## config.mk

```make
export PLATFORM = asap7
export DESIGN_NAME = trigger_link_rx_decoder
export DESIGN_NICKNAME = d
export VERILOG_FILES = /design/src/rtl/gem_trig_link_pkg.sv /design/src/rtl/trigger_link_rx_align.sv /design/src/rtl/trigger_link_rx_decoder.sv
export SDC_FILE = /design/constraint.sdc
export NUM_CORES = 1
export LEC_CHECK = 0
export BUFFER_PORTS_ARGS = -buffer_cell BUFx2_ASAP7_75t_R
export CAP_MARGIN = 10
export CORE_MARGIN = 0.75
export CORE_UTILIZATION = 62
export CORNER = TC
export CTS_BUF_LIST = BUFx4_ASAP7_75t_R BUFx8_ASAP7_75t_R BUFx16f_ASAP7_75t_R
export CTS_CLUSTER_SIZE = 14
export DETAILED_ROUTE_END_ITERATION = 7
export PLACE_DENSITY_LB_ADDON = 0.1
export SLEW_MARGIN = 20
export SYNTH_ARGS = -nofsm -noshare
export SYNTH_HDL_FRONTEND = slang
export SYNTH_SLANG_ARGS = --single-unit
```

## constraint.sdc

```tcl
# times in ps, capacitances in fF
create_clock -name clk_160 -period 910 [get_ports clk_160]
set_input_delay 45.5 -clock clk_160 [delete_from_list [all_inputs] [get_ports clk_160]]
set_output_delay 45.5 -clock clk_160 [all_outputs]
set_load 2 [all_outputs]
```

## src/rtl/gem_trig_link_pkg.sv

```systemverilog
// rtl/gem_trig_link_pkg.sv - GEM trigger link frame constants shared by TX and RX
package gem_trig_link_pkg;

  localparam logic [7:0] K_NORM    = 8'hBC;
  localparam logic [7:0] K_BC0     = 8'hF7;
  localparam logic [7:0] K_OVF     = 8'h1C;
  localparam logic [7:0] K_BC0_OVF = 8'hFC;

  localparam int WORDS_PER_BX = 4;
  localparam int N_CLUSTERS   = 4;
  localparam int CLUSTER_W    = 14;
  localparam logic [CLUSTER_W-1:0] INVALID_CLUSTER = 14'h3FFF;

  typedef enum logic [1:0] {
    ST_HUNT,
    ST_SYNC,
    ST_LOCKED
  } align_state_t;

  function automatic logic is_marker(input logic [7:0] b);
    return (b == K_NORM) || (b == K_BC0) || (b == K_OVF) || (b == K_BC0_OVF);
  endfunction

endpackage

```

## src/rtl/trigger_link_rx_align.sv

```systemverilog
// rtl/trigger_link_rx_align.sv - word phase counter and HUNT/SYNC/LOCKED frame alignment
module trigger_link_rx_align
  import gem_trig_link_pkg::*;
#(
  parameter int LOCK_COUNT   = 8,
  parameter int UNLOCK_COUNT = 4
) (
  input  logic        clk_160,
  input  logic        reset_n,
  input  logic [15:0] rx_data,
  input  logic [1:0]  rx_charisk,
  input  logic [1:0]  rx_code_err,
  output logic [1:0]  phase,
  output logic        locked,
  output logic        frame_done,
  output logic        frame_good
);

  localparam int GW = $clog2(LOCK_COUNT + 1);
  localparam int BW = $clog2(UNLOCK_COUNT + 1);

  align_state_t  state, state_next;
  logic [1:0]    phase_next;
  logic [GW-1:0] good_cnt, good_next;
  logic [BW-1:0] bad_cnt, bad_next;
  logic          ok_acc, ok_next;
  logic          marker_word, data_word_ok, word_ok;

  assign marker_word  = (rx_charisk == 2'b01) && (rx_code_err == 2'b00) && is_marker(rx_data[7:0]);
  assign data_word_ok = (rx_charisk == 2'b00) && (rx_code_err == 2'b00);
  assign word_ok      = (phase == 2'd0) ? marker_word : data_word_ok;

  // ok_acc holds the verdict on the words of the current frame already seen
  assign frame_done = (state != ST_HUNT) && (phase == 2'd3);
  assign frame_good = ok_acc && word_ok;
  assign locked     = (state == ST_LOCKED);

  always_ff @(posedge clk_160 or negedge reset_n) begin
    if (!reset_n) begin
      state    <= ST_HUNT;
      phase    <= 2'd0;
      good_cnt <= '0;
      bad_cnt  <= '0;
      ok_acc   <= 1'b0;
    end else begin
      state    <= state_next;
      phase    <= phase_next;
      good_cnt <= good_next;
      bad_cnt  <= bad_next;
      ok_acc   <= ok_next;
    end
  end

  always_comb begin
    state_next = state;
    phase_next = phase + 2'd1;
    good_next  = good_cnt;
    bad_next   = bad_cnt;
    ok_next    = (phase == 2'd0) ? word_ok : (ok_acc && word_ok);
    case (state)
      ST_HUNT: begin
        // phase parks at 0 so the next marker word is taken as w0
        phase_next = 2'd0;
        if (marker_word) begin
          phase_next = 2'd1;
          good_next  = GW'(1);
          state_next = ST_SYNC;
        end
      end
      ST_SYNC: begin
        if (frame_done) begin
          if (!frame_good) begin
            state_next = ST_HUNT;
          end else if (good_cnt >= GW'(LOCK_COUNT)) begin
            state_next = ST_LOCKED;
            bad_next   = '0;
          end else begin
            good_next = good_cnt + GW'(1);
          end
        end
      end
      ST_LOCKED: begin
        if (frame_done) begin
          if (frame_good) begin
            bad_next = '0;
          end else if (bad_cnt + BW'(1) >= BW'(UNLOCK_COUNT)) begin
            bad_next   = '0;
            state_next = ST_HUNT;
          end else begin
            bad_next = bad_cnt + BW'(1);
          end
        end
      end
      default: state_next = ST_HUNT;
    endcase
  end

endmodule

```

## src/rtl/trigger_link_rx_decoder.sv

```systemverilog
// rtl/trigger_link_rx_decoder.sv - GEM trigger link receiver: frame decode, BX check, error counters
module trigger_link_rx_decoder
  import gem_trig_link_pkg::*;
#(
  parameter int LOCK_COUNT    = 8,
  parameter int UNLOCK_COUNT  = 4,
  parameter int BX_PER_ORBIT  = 3564,
  parameter int ERR_CNT_WIDTH = 16
) (
  input  logic                     clk_160,
  input  logic                     reset_n,
  input  logic [15:0]              rx_data,
  input  logic [1:0]               rx_charisk,
  input  logic [1:0]               rx_code_err,
  input  logic                     cnt_reset,
  output logic [CLUSTER_W-1:0]     cluster0,
  output logic [CLUSTER_W-1:0]     cluster1,
  output logic [CLUSTER_W-1:0]     cluster2,
  output logic [CLUSTER_W-1:0]     cluster3,
  output logic [3:0]               valid_clusters,
  output logic                     frame_strobe,
  output logic                     bc0,
  output logic                     overflow,
  output logic [11:0]              bxn,
  output logic                     locked,
  output logic                     frame_err,
  output logic                     bx_err,
  output logic [ERR_CNT_WIDTH-1:0] frame_err_cnt,
  output logic [ERR_CNT_WIDTH-1:0] bx_err_cnt
);

  logic [1:0]  phase;
  logic        align_locked, frame_done, frame_good;
  logic [7:0]  marker_q, d0_q;
  logic [15:0] w1_q, w2_q;
  logic [55:0] frame_data;

  logic [N_CLUSTERS-1:0][CLUSTER_W-1:0] clus_new, clus_q;
  logic [N_CLUSTERS-1:0]                valid_new;

  logic        strobe, good_strobe, bad_strobe, is_bc0, is_ovf, bc0_frame, bx_err_next, bc0_seen;
  logic [11:0] bxn_next;

  trigger_link_rx_align #(
    .LOCK_COUNT  (LOCK_COUNT),
    .UNLOCK_COUNT(UNLOCK_COUNT)
  ) u_align (
    .clk_160    (clk_160),
    .reset_n    (reset_n),
    .rx_data    (rx_data),
    .rx_charisk (rx_charisk),
    .rx_code_err(rx_code_err),
    .phase      (phase),
    .locked     (align_locked),
    .frame_done (frame_done),
    .frame_good (frame_good)
  );

  always_ff @(posedge clk_160 or negedge reset_n) begin
    if (!reset_n) begin
      marker_q <= '0;
      d0_q     <= '0;
      w1_q     <= '0;
      w2_q     <= '0;
    end else begin
      case (phase)
        2'd0: begin
          marker_q <= rx_data[7:0];
          d0_q     <= rx_data[15:8];
        end
        2'd1:    w1_q <= rx_data;
        2'd2:    w2_q <= rx_data;
        default: ;
      endcase
    end
  end

  // w3 is taken straight from the input so outputs land one cycle after w3
  assign frame_data = {rx_data, w2_q, w1_q, d0_q};

  always_comb begin
    clus_new  = '0;
    valid_new = '0;
    for (int k = 0; k < N_CLUSTERS; k++) begin
      clus_new[k]  = frame_data[k*CLUSTER_W +: CLUSTER_W];
      valid_new[k] = (clus_new[k][10:9] != 2'b11);
    end
  end

  assign strobe      = align_locked && frame_done;
  assign good_strobe = strobe && frame_good;
  assign bad_strobe  = strobe && !frame_good;
  assign is_bc0      = (marker_q == K_BC0) || (marker_q == K_BC0_OVF);
  assign is_ovf      = (marker_q == K_OVF) || (marker_q == K_BC0_OVF);
  assign bc0_frame   = good_strobe && is_bc0;
  assign bx_err_next = bc0_frame && bc0_seen && (bxn != 12'(BX_PER_ORBIT - 1));
  assign bxn_next    = (bc0_frame || bxn == 12'(BX_PER_ORBIT - 1)) ? 12'd0 : bxn + 12'd1;

  always_ff @(posedge clk_160 or negedge reset_n) begin
    if (!reset_n) begin
      clus_q         <= {N_CLUSTERS{INVALID_CLUSTER}};
      valid_clusters <= '0;
      bc0            <= 1'b0;
      overflow       <= 1'b0;
      frame_strobe   <= 1'b0;
      frame_err      <= 1'b0;
      bx_err         <= 1'b0;
      bxn            <= '0;
      bc0_seen       <= 1'b0;
    end else begin
      frame_strobe <= strobe;
      frame_err    <= bad_strobe;
      bx_err       <= bx_err_next;
      if (good_strobe) begin
        clus_q         <= clus_new;
        valid_clusters <= valid_new;
        bc0            <= is_bc0;
        overflow       <= is_ovf;
      end else if (bad_strobe || !align_locked) begin
        clus_q         <= {N_CLUSTERS{INVALID_CLUSTER}};
        valid_clusters <= '0;
        bc0            <= 1'b0;
        overflow       <= 1'b0;
      end
      if (!align_locked) begin
        bxn      <= '0;
        bc0_seen <= 1'b0;
      end else if (strobe) begin
        bxn <= bxn_next;
        if (bc0_frame) bc0_seen <= 1'b1;
      end
    end
  end

  always_ff @(posedge clk_160 or negedge reset_n) begin
    if (!reset_n) begin
      frame_err_cnt <= '0;
      bx_err_cnt    <= '0;
    end else if (cnt_reset) begin
      frame_err_cnt <= '0;
      bx_err_cnt    <= '0;
    end else begin
      if (bad_strobe && frame_err_cnt != '1) frame_err_cnt <= frame_err_cnt + ERR_CNT_WIDTH'(1);
      if (bx_err_next && bx_err_cnt != '1)   bx_err_cnt    <= bx_err_cnt + ERR_CNT_WIDTH'(1);
    end
  end

  assign cluster0 = clus_q[0];
  assign cluster1 = clus_q[1];
  assign cluster2 = clus_q[2];
  assign cluster3 = clus_q[3];
  assign locked   = align_locked;

endmodule

```

==> results.py, run 1 <==
metrics = {
    "setup_path": {
        "worstReg2RegStart": "u_align.phase[0]",
        "critical_path_class": "reg -> reg",
        "critical_path.cell_chain": "NAND2x1 -> AND3x1 -> AND2x2 -> AO21x1 -> AND2x2 -> BUFx3 -> OA21x2 -> AO21x1",
        "slowest_delay_ps": 112,
        "ff2ff_path_depth": 8,
        "worstPathRequired_ps": 995,
        "worstPathMaxFanout": 39,
        "critical-path-slowest-cell": "AND2x2",
        "startpoint": "u_align.phase[0]",
        "r2r_slack_ps": 360,
        "crit_path_end": "valid_clusters[2]",
        "r2r_end": "valid_clusters[2]",
        "crit_path_end_kind": "flip-flop",
        "cp.arrival_ps": 635,
        "cp-start-kind": "flip-flop",
    },
    "clock_tree": {
        "cts_made_buffers": 17,
        "cts_htree_levels": 4,
        "clock_latency_ps": 107,
        "cts_resized": 0,
        "post-cts-setup-buffer-count": 0,
        "cts.clk_slew.worst_paths_ps": 15,
        "cts_sinks": 169,
        "clock-root-buffer": "BUFx4",
        "cts_tree": "done",
        "cts_buffer_depth": 2,
    },
    "logic_synthesis": {
        "ys_types": 33,
        "yosys.area.top_type_share_pct": 55.7,
        "synth_area_leaders": "DFFASRHQNx1, AOI22x1, INVx1, AO21x1, NOR2x1",
        "ys_seq_area_share_pct": 55.7,
        "synth.avg_cell_area_sq_um": 0.155,
        "synth.top_cells.by_count": "DFFASRHQNx1, INVx1, AO21x1",
        "synthFlopType": "DFFASRHQNx1",
        "synth.largest_area_cell": "DFFASRHQNx1",
        "async_flop_share_pct": 100,
        "synth_most_common_cell": "DFFASRHQNx1",
        "yosys_warnings": 1,
        "synth_seq_cells": 169,
        "synth_area_sq_um": 115,
        "synth_cells": 744,
    },
    "place": {
        "numPortBuffers": 132,
        "finalWeightedCongestion": 0.583,
        "placedCellCount": 1114,
        "hpwl_um": 1490,
        "place_ws_ps": 377,
    },
    "global_route": {
        "grt_usage_pct": 12.2,
        "grt_pass1_wl_um": 3620,
        "first_global_vias": 7468,
        "gr-total-overflow": 0,
        "grt_max_degree": 133,
    },
    "timing": {
        "fin_crit_sh_pct": 60.5,
        "tns_ps": 0,
        "grt_setup_unrepaired": "no",
        "final_hold_viol_count": 0,
        "slew_headroom_pct": 8.56,
        "whs_ps": 3.00,
        "worst_slack_ps": 360,
        "setup_violations": 0,
        "worst_slew_pin_slew_ps": 293,
        "slew_violations": 0,
        "finalCriticalPeriod_ps": 550,
        "skew_ps": 7.15,
        "fmax_mhz": 1820,
    },
    "floorplanning": {
        "dieArea_sq_um": 229,
        "core_area_sq_um": 184,
        "start_util_pct": 62.6,
        "num_io_pins": 133,
        "die_width_um": 15.1,
        "die_h_um": 15.1,
        "row_count": 50,
    },
    "drt": {
        "num_vias": 8095,
        "drtPass1Iterations": 3,
        "routed_wl_um": 2280,
        "drtIter0Drc": 238,
        "wl_per_cell_um": 1.91,
        "ant_nets": 0,
        "drc": 0,
        "vias_per_cell": 6.78,
    },
    "cells_and_area": {
        "fill_cells": 926,
        "final_nets": 1104,
        "n_antenna_cell": 0,
        "final_layout_size_suffix_gt1_share_pct": 27.1,
        "final_cells": 1194,
        "syn_to_final_growth_pct": 24.7,
    },
    "status": {
        "outcome": "completed",
    },
    "power_and_ir_drop": {
        "p_leak_nw": 111,
        "ir_drop_mv": 1.52,
        "p_per_area_mw_per_mm2": 3440,
    },
    "worst_hold_path": {
        "hp-class": "in -> reg",
    },
    "run": {
        "maxCapViolCount": 0,
    },
}
[power breakdown]
group	internal, mW	leakage (nW)	switching, mW
Sequential	0.186	28.9	0.0177
Combinational	0.0273	72.3	0.0316
Clock	0.133	9.83	0.0970
[cell families after synthesis]
kind of cell,after synthesis,synth area share [%]
AO/OA/AOI/OAI,173,17.2
flip-flops,169,55.7
AND/OR/NAND/NOR,209,17.0
buffers and inverters,178,8.09
other,1,0.0380
XOR/XNOR,14,2.02
[sequential cells by signal, indices dropped and copies added (netlist names), 8 cells and up]
signal         cells
d0_q               8
bx_err_cnt        16
bxn               12
cluster0          14
cluster3          14
cluster2          14
frame_err_cnt     16
w2_q              16
cluster1          14
w1_q              16
marker_q           8
[through the flow]
stage | total power [mW] | area, sq um | utilization [%]
finish | 0.493 | 143 | 78.0
floorplan | 0.248 | 122 | -
detailed placement | 0.260 | 132 | 72.1
global placement | 0.259 | 132 | 72.1
global route | 0.506 | 143 | 78.0
CTS | 0.492 | 142 | 77.4
[how the worst min path moves through the flow]
stage,startpoint,to,slack (ps),cells past startpoint
after floorplan,reset_n,cluster0[0],19,0
after global placement,cluster3[2],cluster3[2],57,1
after detailed placement,cluster0[6],cluster0[6],57,1
after CTS,rx_data[13],d0_q[5],0.4,4
after global routing,rx_data[0],w2_q[0],0.5,4
final,rx_data[0],w1_q[0],3,4
[per-layer routing]
| layer | up-vias | wire (um) | GRT usage [%] |
|---|---|---|---|
| M1 | 2944 | - | - |
| M5 | 2 | 85 | 4.12 |
| M7 | - | 0 | 0 |
| M2 | 4448 | 758 | 27.5 |
| M4 | 98 | 264 | 3.64 |
| M3 | 603 | 1170 | 25.2 |
| M6 | 0 | 0 | 0 |
[layout make-up]
| type | instances | area (sq um) | area share [%] |
|---|---|---|---|
| clock buffer | 18 | 5.34 | 3.72 |
| timing repair buffer | 184 | 14.4 | 10.0 |
| tie | 169 | 7.39 | 5.16 |
| tap | 100 | 2.92 | 2.03 |
| multi-input combinational | 396 | 41.6 | 29.0 |
| clock inverter | 14 | 1.43 | 0.997 |
| sequential | 169 | 64.1 | 44.7 |
| inverter | 144 | 6.30 | 4.39 |
[repair_timing]
action                                  in CTS  in global routing
hold buffers                                42                  4
endpoints found under the setup margin       0                  0
endpoints found under the hold margin      108                 12
[placed cells by master (no fill, tap or decap), drive strengths merged, types with 9 or more instances in the layout]
master	synthesis	layout
AND3	38	38
OR5	10	10
OR3	16	16
XNOR2	14	14
NAND2	26	26
AND2	21	21
AND4	12	12
DFFASRHQN	169	169
OA211	11	11
BUF	34	202
AOI22	54	54
INV	144	157
OR4	10	10
AOI21	9	9
OR2	11	11
OAI21	9	9
OA21	22	22
TIEHI	1	169
AO21	62	62
NOR2	59	59
[critical path, delay by kind of cell (launching register included)]
family                 cells  cell delay (ps)
AO/OA/AOI/OAI              3               88
flip-flops                 1               96
AND/OR/NAND/NOR            4              246
buffers and inverters      1               77
No activity file was read; power rests on OpenSTA's default activity.
==> inputs of run 2 (changes only) <==
--- a/config.mk
+++ b/config.mk
@@ -8,7 +8,7 @@
 export BUFFER_PORTS_ARGS = -buffer_cell BUFx2_ASAP7_75t_R
 export CAP_MARGIN = 10
 export CORE_MARGIN = 0.75
-export CORE_UTILIZATION = 62
+export CORE_UTILIZATION = 52
 export CORNER = TC
 export CTS_BUF_LIST = BUFx4_ASAP7_75t_R BUFx8_ASAP7_75t_R BUFx16f_ASAP7_75t_R
 export CTS_CLUSTER_SIZE = 14
==> constraint.sdc (replaced) <==
# times in ps, capacitances in fF
create_clock -name clk_160 -period 440 [get_ports clk_160]
set_input_delay 22 -clock clk_160 [delete_from_list [all_inputs] [get_ports clk_160]]
set_output_delay 22 -clock clk_160 [all_outputs]
set_load 2 [all_outputs]
==> results.py, run 2 (same netlist as run 1, synthesis figures left out) <==
metrics = {
    "status": {
        "outcome": "completed",
    },
    "global_route": {
        "grt_pass1_wl_um": 3730,
        "first_global_vias": 7370,
        "grt_usage_pct": 10.8,
        "gr-total-overflow": 0,
        "grt_max_degree": 70,
    },
    "drt": {
        "routed_wl_um": 2330,
        "drtPass1Iterations": 3,
        "num_vias": 8231,
        "wl_m4_um": 207,
        "ant_nets": 0,
        "drtIter0Drc": 252,
        "drc": 0,
        "dr_wl_m3_um": 1190,
        "wl_per_cell_um": 1.86,
        "m2_length_um": 864,
        "vias_per_cell": 6.56,
    },
    "cells_and_area": {
        "final_layout_size_suffix_gt1_share_pct": 30.4,
        "final_cell_mix": "BUFx2, DFFASRHQNx1, TIEHIx1",
        "final_nets": 1157,
        "syn_to_final_growth_pct": 28.4,
        "n_antenna_cell": 0,
        "mostFrequentLayoutCell": "BUFx2",
    },
    "timing": {
        "tns_ps": 0,
        "finalCriticalPeriod_ps": 414,
        "fin_crit_sh_pct": 94.1,
        "fmax_mhz": 2420,
        "slew_violations": 0,
        "setup_violations": 0,
        "worst_slack_ps": 26.1,
        "worst_slew_pin_slew_ps": 222,
        "slew_headroom_pct": 30.5,
        "grt_setup_unrepaired": "no",
        "skew_ps": 7.67,
        "final_hold_viol_count": 0,
    },
    "place": {
        "finalWeightedCongestion": 0.548,
        "place_ws_ps": 52.0,
        "hpwl_um": 1530,
        "numPortBuffers": 132,
    },
    "power_and_ir_drop": {
        "ir_drop_mv": 3.28,
        "p_per_area_mw_per_mm2": 7170,
        "p_leak_nw": 116,
    },
    "clock_tree": {
        "clock_latency_ps": 107,
        "cts_made_buffers": 17,
        "clock-root-buffer": "BUFx4",
        "cts_htree_levels": 4,
        "cts_tree": "done",
        "cts.clk_slew.worst_paths_ps": 15,
        "post-cts-setup-buffer-count": 0,
        "cts_buffer_depth": 2,
        "cts_sinks": 169,
    },
    "setup_path": {
        "worstPathRequired_ps": 538,
        "cp-start-kind": "flip-flop",
        "cp.arrival_ps": 512,
        "worstPathMaxFanout": 24,
        "crit_path_end_kind": "flip-flop",
        "critical_path_class": "reg -> reg",
    },
    "run": {
        "maxCapViolCount": 0,
    },
    "floorplanning": {
        "dieArea_sq_um": 268,
        "die_h_um": 16.4,
        "start_util_pct": 53.1,
        "core_area_sq_um": 217,
        "row_count": 54,
        "num_io_pins": 133,
        "die_width_um": 16.4,
    },
    "worst_hold_path": {
        "hp-class": "in -> reg",
    },
}
==> run 2: changes by cell type in the layout (fill, tap and decap cells not counted), sizes merged <==
| cell | delta |
|---|---|
| INV | -3 |
| BUF | +56 |
==> run 2: worst paths after layout <==
path	slack (ps)	depth (start not counted)	endpoint	start
max in group asynchronous	324	6	cluster1[7]	reset_n
min reg2reg	55	1	cluster0[12]	w1_q[4]
max reg2reg	26	8	cluster3[6]	u_align.phase[0]
min in group asynchronous	13	6	valid_clusters[2]	reset_n
min	2	5	marker_q[2]	rx_data[2]
max	26	8	cluster3[6]	u_align.phase[0]
==> run 2: worst max-delay path, stage by stage, from the launching register on <==
cell and delay [ps]:
DFFASRHQNx1 97, NAND2x1 32, AND3x1 34, AND2x2 26
AO21x1 37, AND2x2 82, BUFx6f 46, AOI22x1 14
BUFx2 29
==> run 2: report_power, final <==
part           internal (mW)  switching [mW]  total [mW]
Clock                  0.301           0.203       0.505
Sequential             0.384          0.0350       0.419
Combinational         0.0660          0.0683       0.134
==> run 2: cell type report <==
type                    count  area (sq um)
fillers                  1160          68.9
flip-flops and latches    169          64.1
multi-input cells         396          41.6
repair buffers            237          17.9
tie cells                 169          7.39
inverters                 144          6.30
clock buffers              21          5.93
well taps                 108          3.15
clock inverters            11          1.28
==> run 2: repair_timing <==
item	in CTS	in global routing
endpoints found under the setup margin	0	0
hold endpoints to repair	144	2
hold buffers	92	1
==> run 2: per-stage QoR <==
step | std cells | area, sq um | hold slack (ps) | util (%) | power [mW]
3_3_place_gp | 1130 | 134 | 50.9 | 61.7 | 0.538
4_1_cts | 1254 | 148 | 0.436 | 68.2 | 1.06
5_1_grt | 1255 | 148 | 0.191 | 68.2 | 1.09
2_1_floorplan | 912 | 122 | -4.67 | - | 0.512
3_5_place_dp | 1130 | 134 | 51.1 | 61.7 | 0.539
6_report | 1255 | 148 | 2.33 | 68.2 | 1.06
==> run 2: layer usage <==
layer	global-route usage, %	share of wire [%]	vias to the layer above
M6	0	0	0
M4	2.76	8.9	85
M5	2.63	2.9	0
M7	0	0	-
M1	-	-	3052
M2	25.8	37	4606
M3	22.1	51	488
==> inputs of run 3 (changes only) <==
--- a/config.mk
+++ b/config.mk
@@ -7,7 +7,7 @@
 export LEC_CHECK = 0
 export BUFFER_PORTS_ARGS = -buffer_cell BUFx2_ASAP7_75t_R
 export CAP_MARGIN = 10
-export CORE_MARGIN = 0.75
+export CORE_MARGIN = 2
 export CORE_UTILIZATION = 52
 export CORNER = TC
 export CTS_BUF_LIST = BUFx4_ASAP7_75t_R BUFx8_ASAP7_75t_R BUFx16f_ASAP7_75t_R
==> results.py, run 3 (same netlist as run 1, synthesis figures left out) <==
metrics = {
    "floorplanning": {
        "core_area_sq_um": 216,
        "num_io_pins": 133,
        "die_h_um": 18.9,
        "row_count": 54,
        "dieArea_sq_um": 356,
        "start_util_pct": 53.3,
        "die_width_um": 18.9,
    },
    "cells_and_area": {
        "final_cell_mix": "BUFx2, DFFASRHQNx1, TIEHIx1",
        "n_antenna_cell": 0,
        "mostFrequentLayoutCell": "BUFx2",
        "final_nets": 1163,
        "regArea_sq_um": 64.1,
        "syn_to_final_growth_pct": 28.5,
        "final_layout_size_suffix_gt1_share_pct": 30.8,
        "fill_cells": 1143,
        "fin_util_pct": 68.5,
        "multiInputGateArea_sq_um": 41.6,
    },
    "place": {
        "finalWeightedCongestion": 0.545,
        "hpwl_um": 1750,
        "numPortBuffers": 132,
        "place_ws_ps": 71.5,
    },
    "drt": {
        "ant_nets": 0,
        "num_vias": 8313,
        "drtPass1Iterations": 4,
        "drc": 0,
        "drtIter0Drc": 239,
        "vias_per_cell": 6.59,
        "wl_per_cell_um": 1.98,
        "routed_wl_um": 2500,
    },
    "clock_tree": {
        "cts_htree_levels": 4,
        "cts_tree": "done",
        "cts_buffer_depth": 2,
        "cts_sinks": 169,
        "clock_latency_ps": 108,
        "post-cts-setup-buffer-count": 0,
        "cts.clk_slew.worst_paths_ps": 15,
        "clock-root-buffer": "BUFx4",
        "cts_made_buffers": 17,
    },
    "run": {
        "maxCapViolCount": 0,
    },
    "worst_hold_path": {
        "hold_start": "rx_code_err[0]",
        "hold_end": "u_align.state[0]",
        "hp-class": "in -> reg",
        "worstHoldPathCells": 5,
    },
    "timing": {
        "slew_violations": 0,
        "tns_ps": 0,
        "slew_headroom_pct": 18.8,
        "whs_ps": 2.87,
        "final_hold_viol_count": 0,
        "fmax_mhz": 2590,
        "worst_slack_ps": 53.9,
        "setup_violations": 0,
        "skew_ps": 7.53,
        "finalCriticalPeriod_ps": 386,
        "grt_setup_unrepaired": "no",
        "worst_slew_pin_slew_ps": 260,
        "fin_crit_sh_pct": 87.8,
    },
    "setup_path": {
        "crit_path_end_kind": "flip-flop",
        "ff2ff_path_depth": 8,
        "worstPathRequired_ps": 538,
        "worstPathMaxFanout": 20,
        "cp.arrival_ps": 484,
        "critical_path_class": "reg -> reg",
        "worstReg2RegStart": "u_align.phase[0]",
        "r2r_slack_ps": 54,
        "r2r_end": "cluster3[7]",
        "cp-start-kind": "flip-flop",
    },
    "power_and_ir_drop": {
        "ir_drop_mv": 3.29,
        "finalPower_mw": 1.05,
        "p_per_area_mw_per_mm2": 7090,
        "p_leak_nw": 116,
    },
    "status": {
        "outcome": "completed",
    },
    "global_route": {
        "gr-total-overflow": 0,
        "first_global_vias": 7436,
        "grt_usage_pct": 8.50,
        "grt_pass1_wl_um": 4010,
        "grt_max_degree": 64,
    },
}
run 3: changes by cell type in the layout (fill, tap and decap cells not counted), sizes merged:
cell / delta
BUF: +5
INV: +1
run 3: routing by layer:
layer  GRT usage [%]  vias to the layer above  wire (um)
M1                 -                     3061          -
M2              18.8                     4602        903
M3              17.6                      556       1280
M4              2.67                       94        244
M5              2.38                        0         76
M6                 0                        0          0
M7                 0                        -          0
run 3: power breakdown:
| group | switching, mW | internal [mW] | total, mW |
|---|---|---|---|
| registers | 0.0347 | 0.384 | 0.419 |
| clock network | 0.201 | 0.293 | 0.494 |
| logic | 0.0685 | 0.0658 | 0.134 |
| total | 0.304 | 0.744 | 1.05 |
run 3: per-stage QoR:
step	std cells	area, sq um
after detailed placement	1132	134
after global placement	1132	134
final	1261	148
after CTS	1261	148
after global routing	1261	148
after floorplan	912	122
run 3: final cells by class:
| type | instances | area share (%) |
|---|---|---|
| clock inverters | 12 | 0.878 |
| repair buffers | 243 | 12.3 |
| multi-input cells | 396 | 28.1 |
| clock buffers | 20 | 3.90 |
| inverters | 144 | 4.26 |
| tie cells | 169 | 5.00 |
| well taps | 108 | 2.13 |
| flip-flops and latches | 169 | 43.4 |
run 3: repair_timing:
action	in CTS	in global routing
hold buffers	97	0
setup endpoints to repair	0	0
hold endpoints to repair	132	0
run 3: worst max path at each step:
stage | from | endpoint | slack [ps] | cells after the start
final | u_align.phase[0] | cluster3[7] | 54 | 8
after global routing | u_align.phase[0] | cluster3[7] | 39 | 8
after CTS | u_align.phase[0] | cluster3[6] | 60 | 8
after detailed placement | u_align.phase[0] | bx_err_cnt[12] | 72 | 7
after global placement | u_align.phase[0] | bx_err_cnt[12] | 74 | 7
after floorplan | frame_err_cnt[2] | frame_err_cnt[4] | 89 | 8
run 3: critical path, cell delays in order, from the launching register on:
cell	delay, ps
DFFASRHQNx1	95
NAND2x1	31
AND3x1	35
AND2x2	27
AO21x1	20
AND2x2	60
BUFx3	55
AOI22x1	18
BUFx2	30
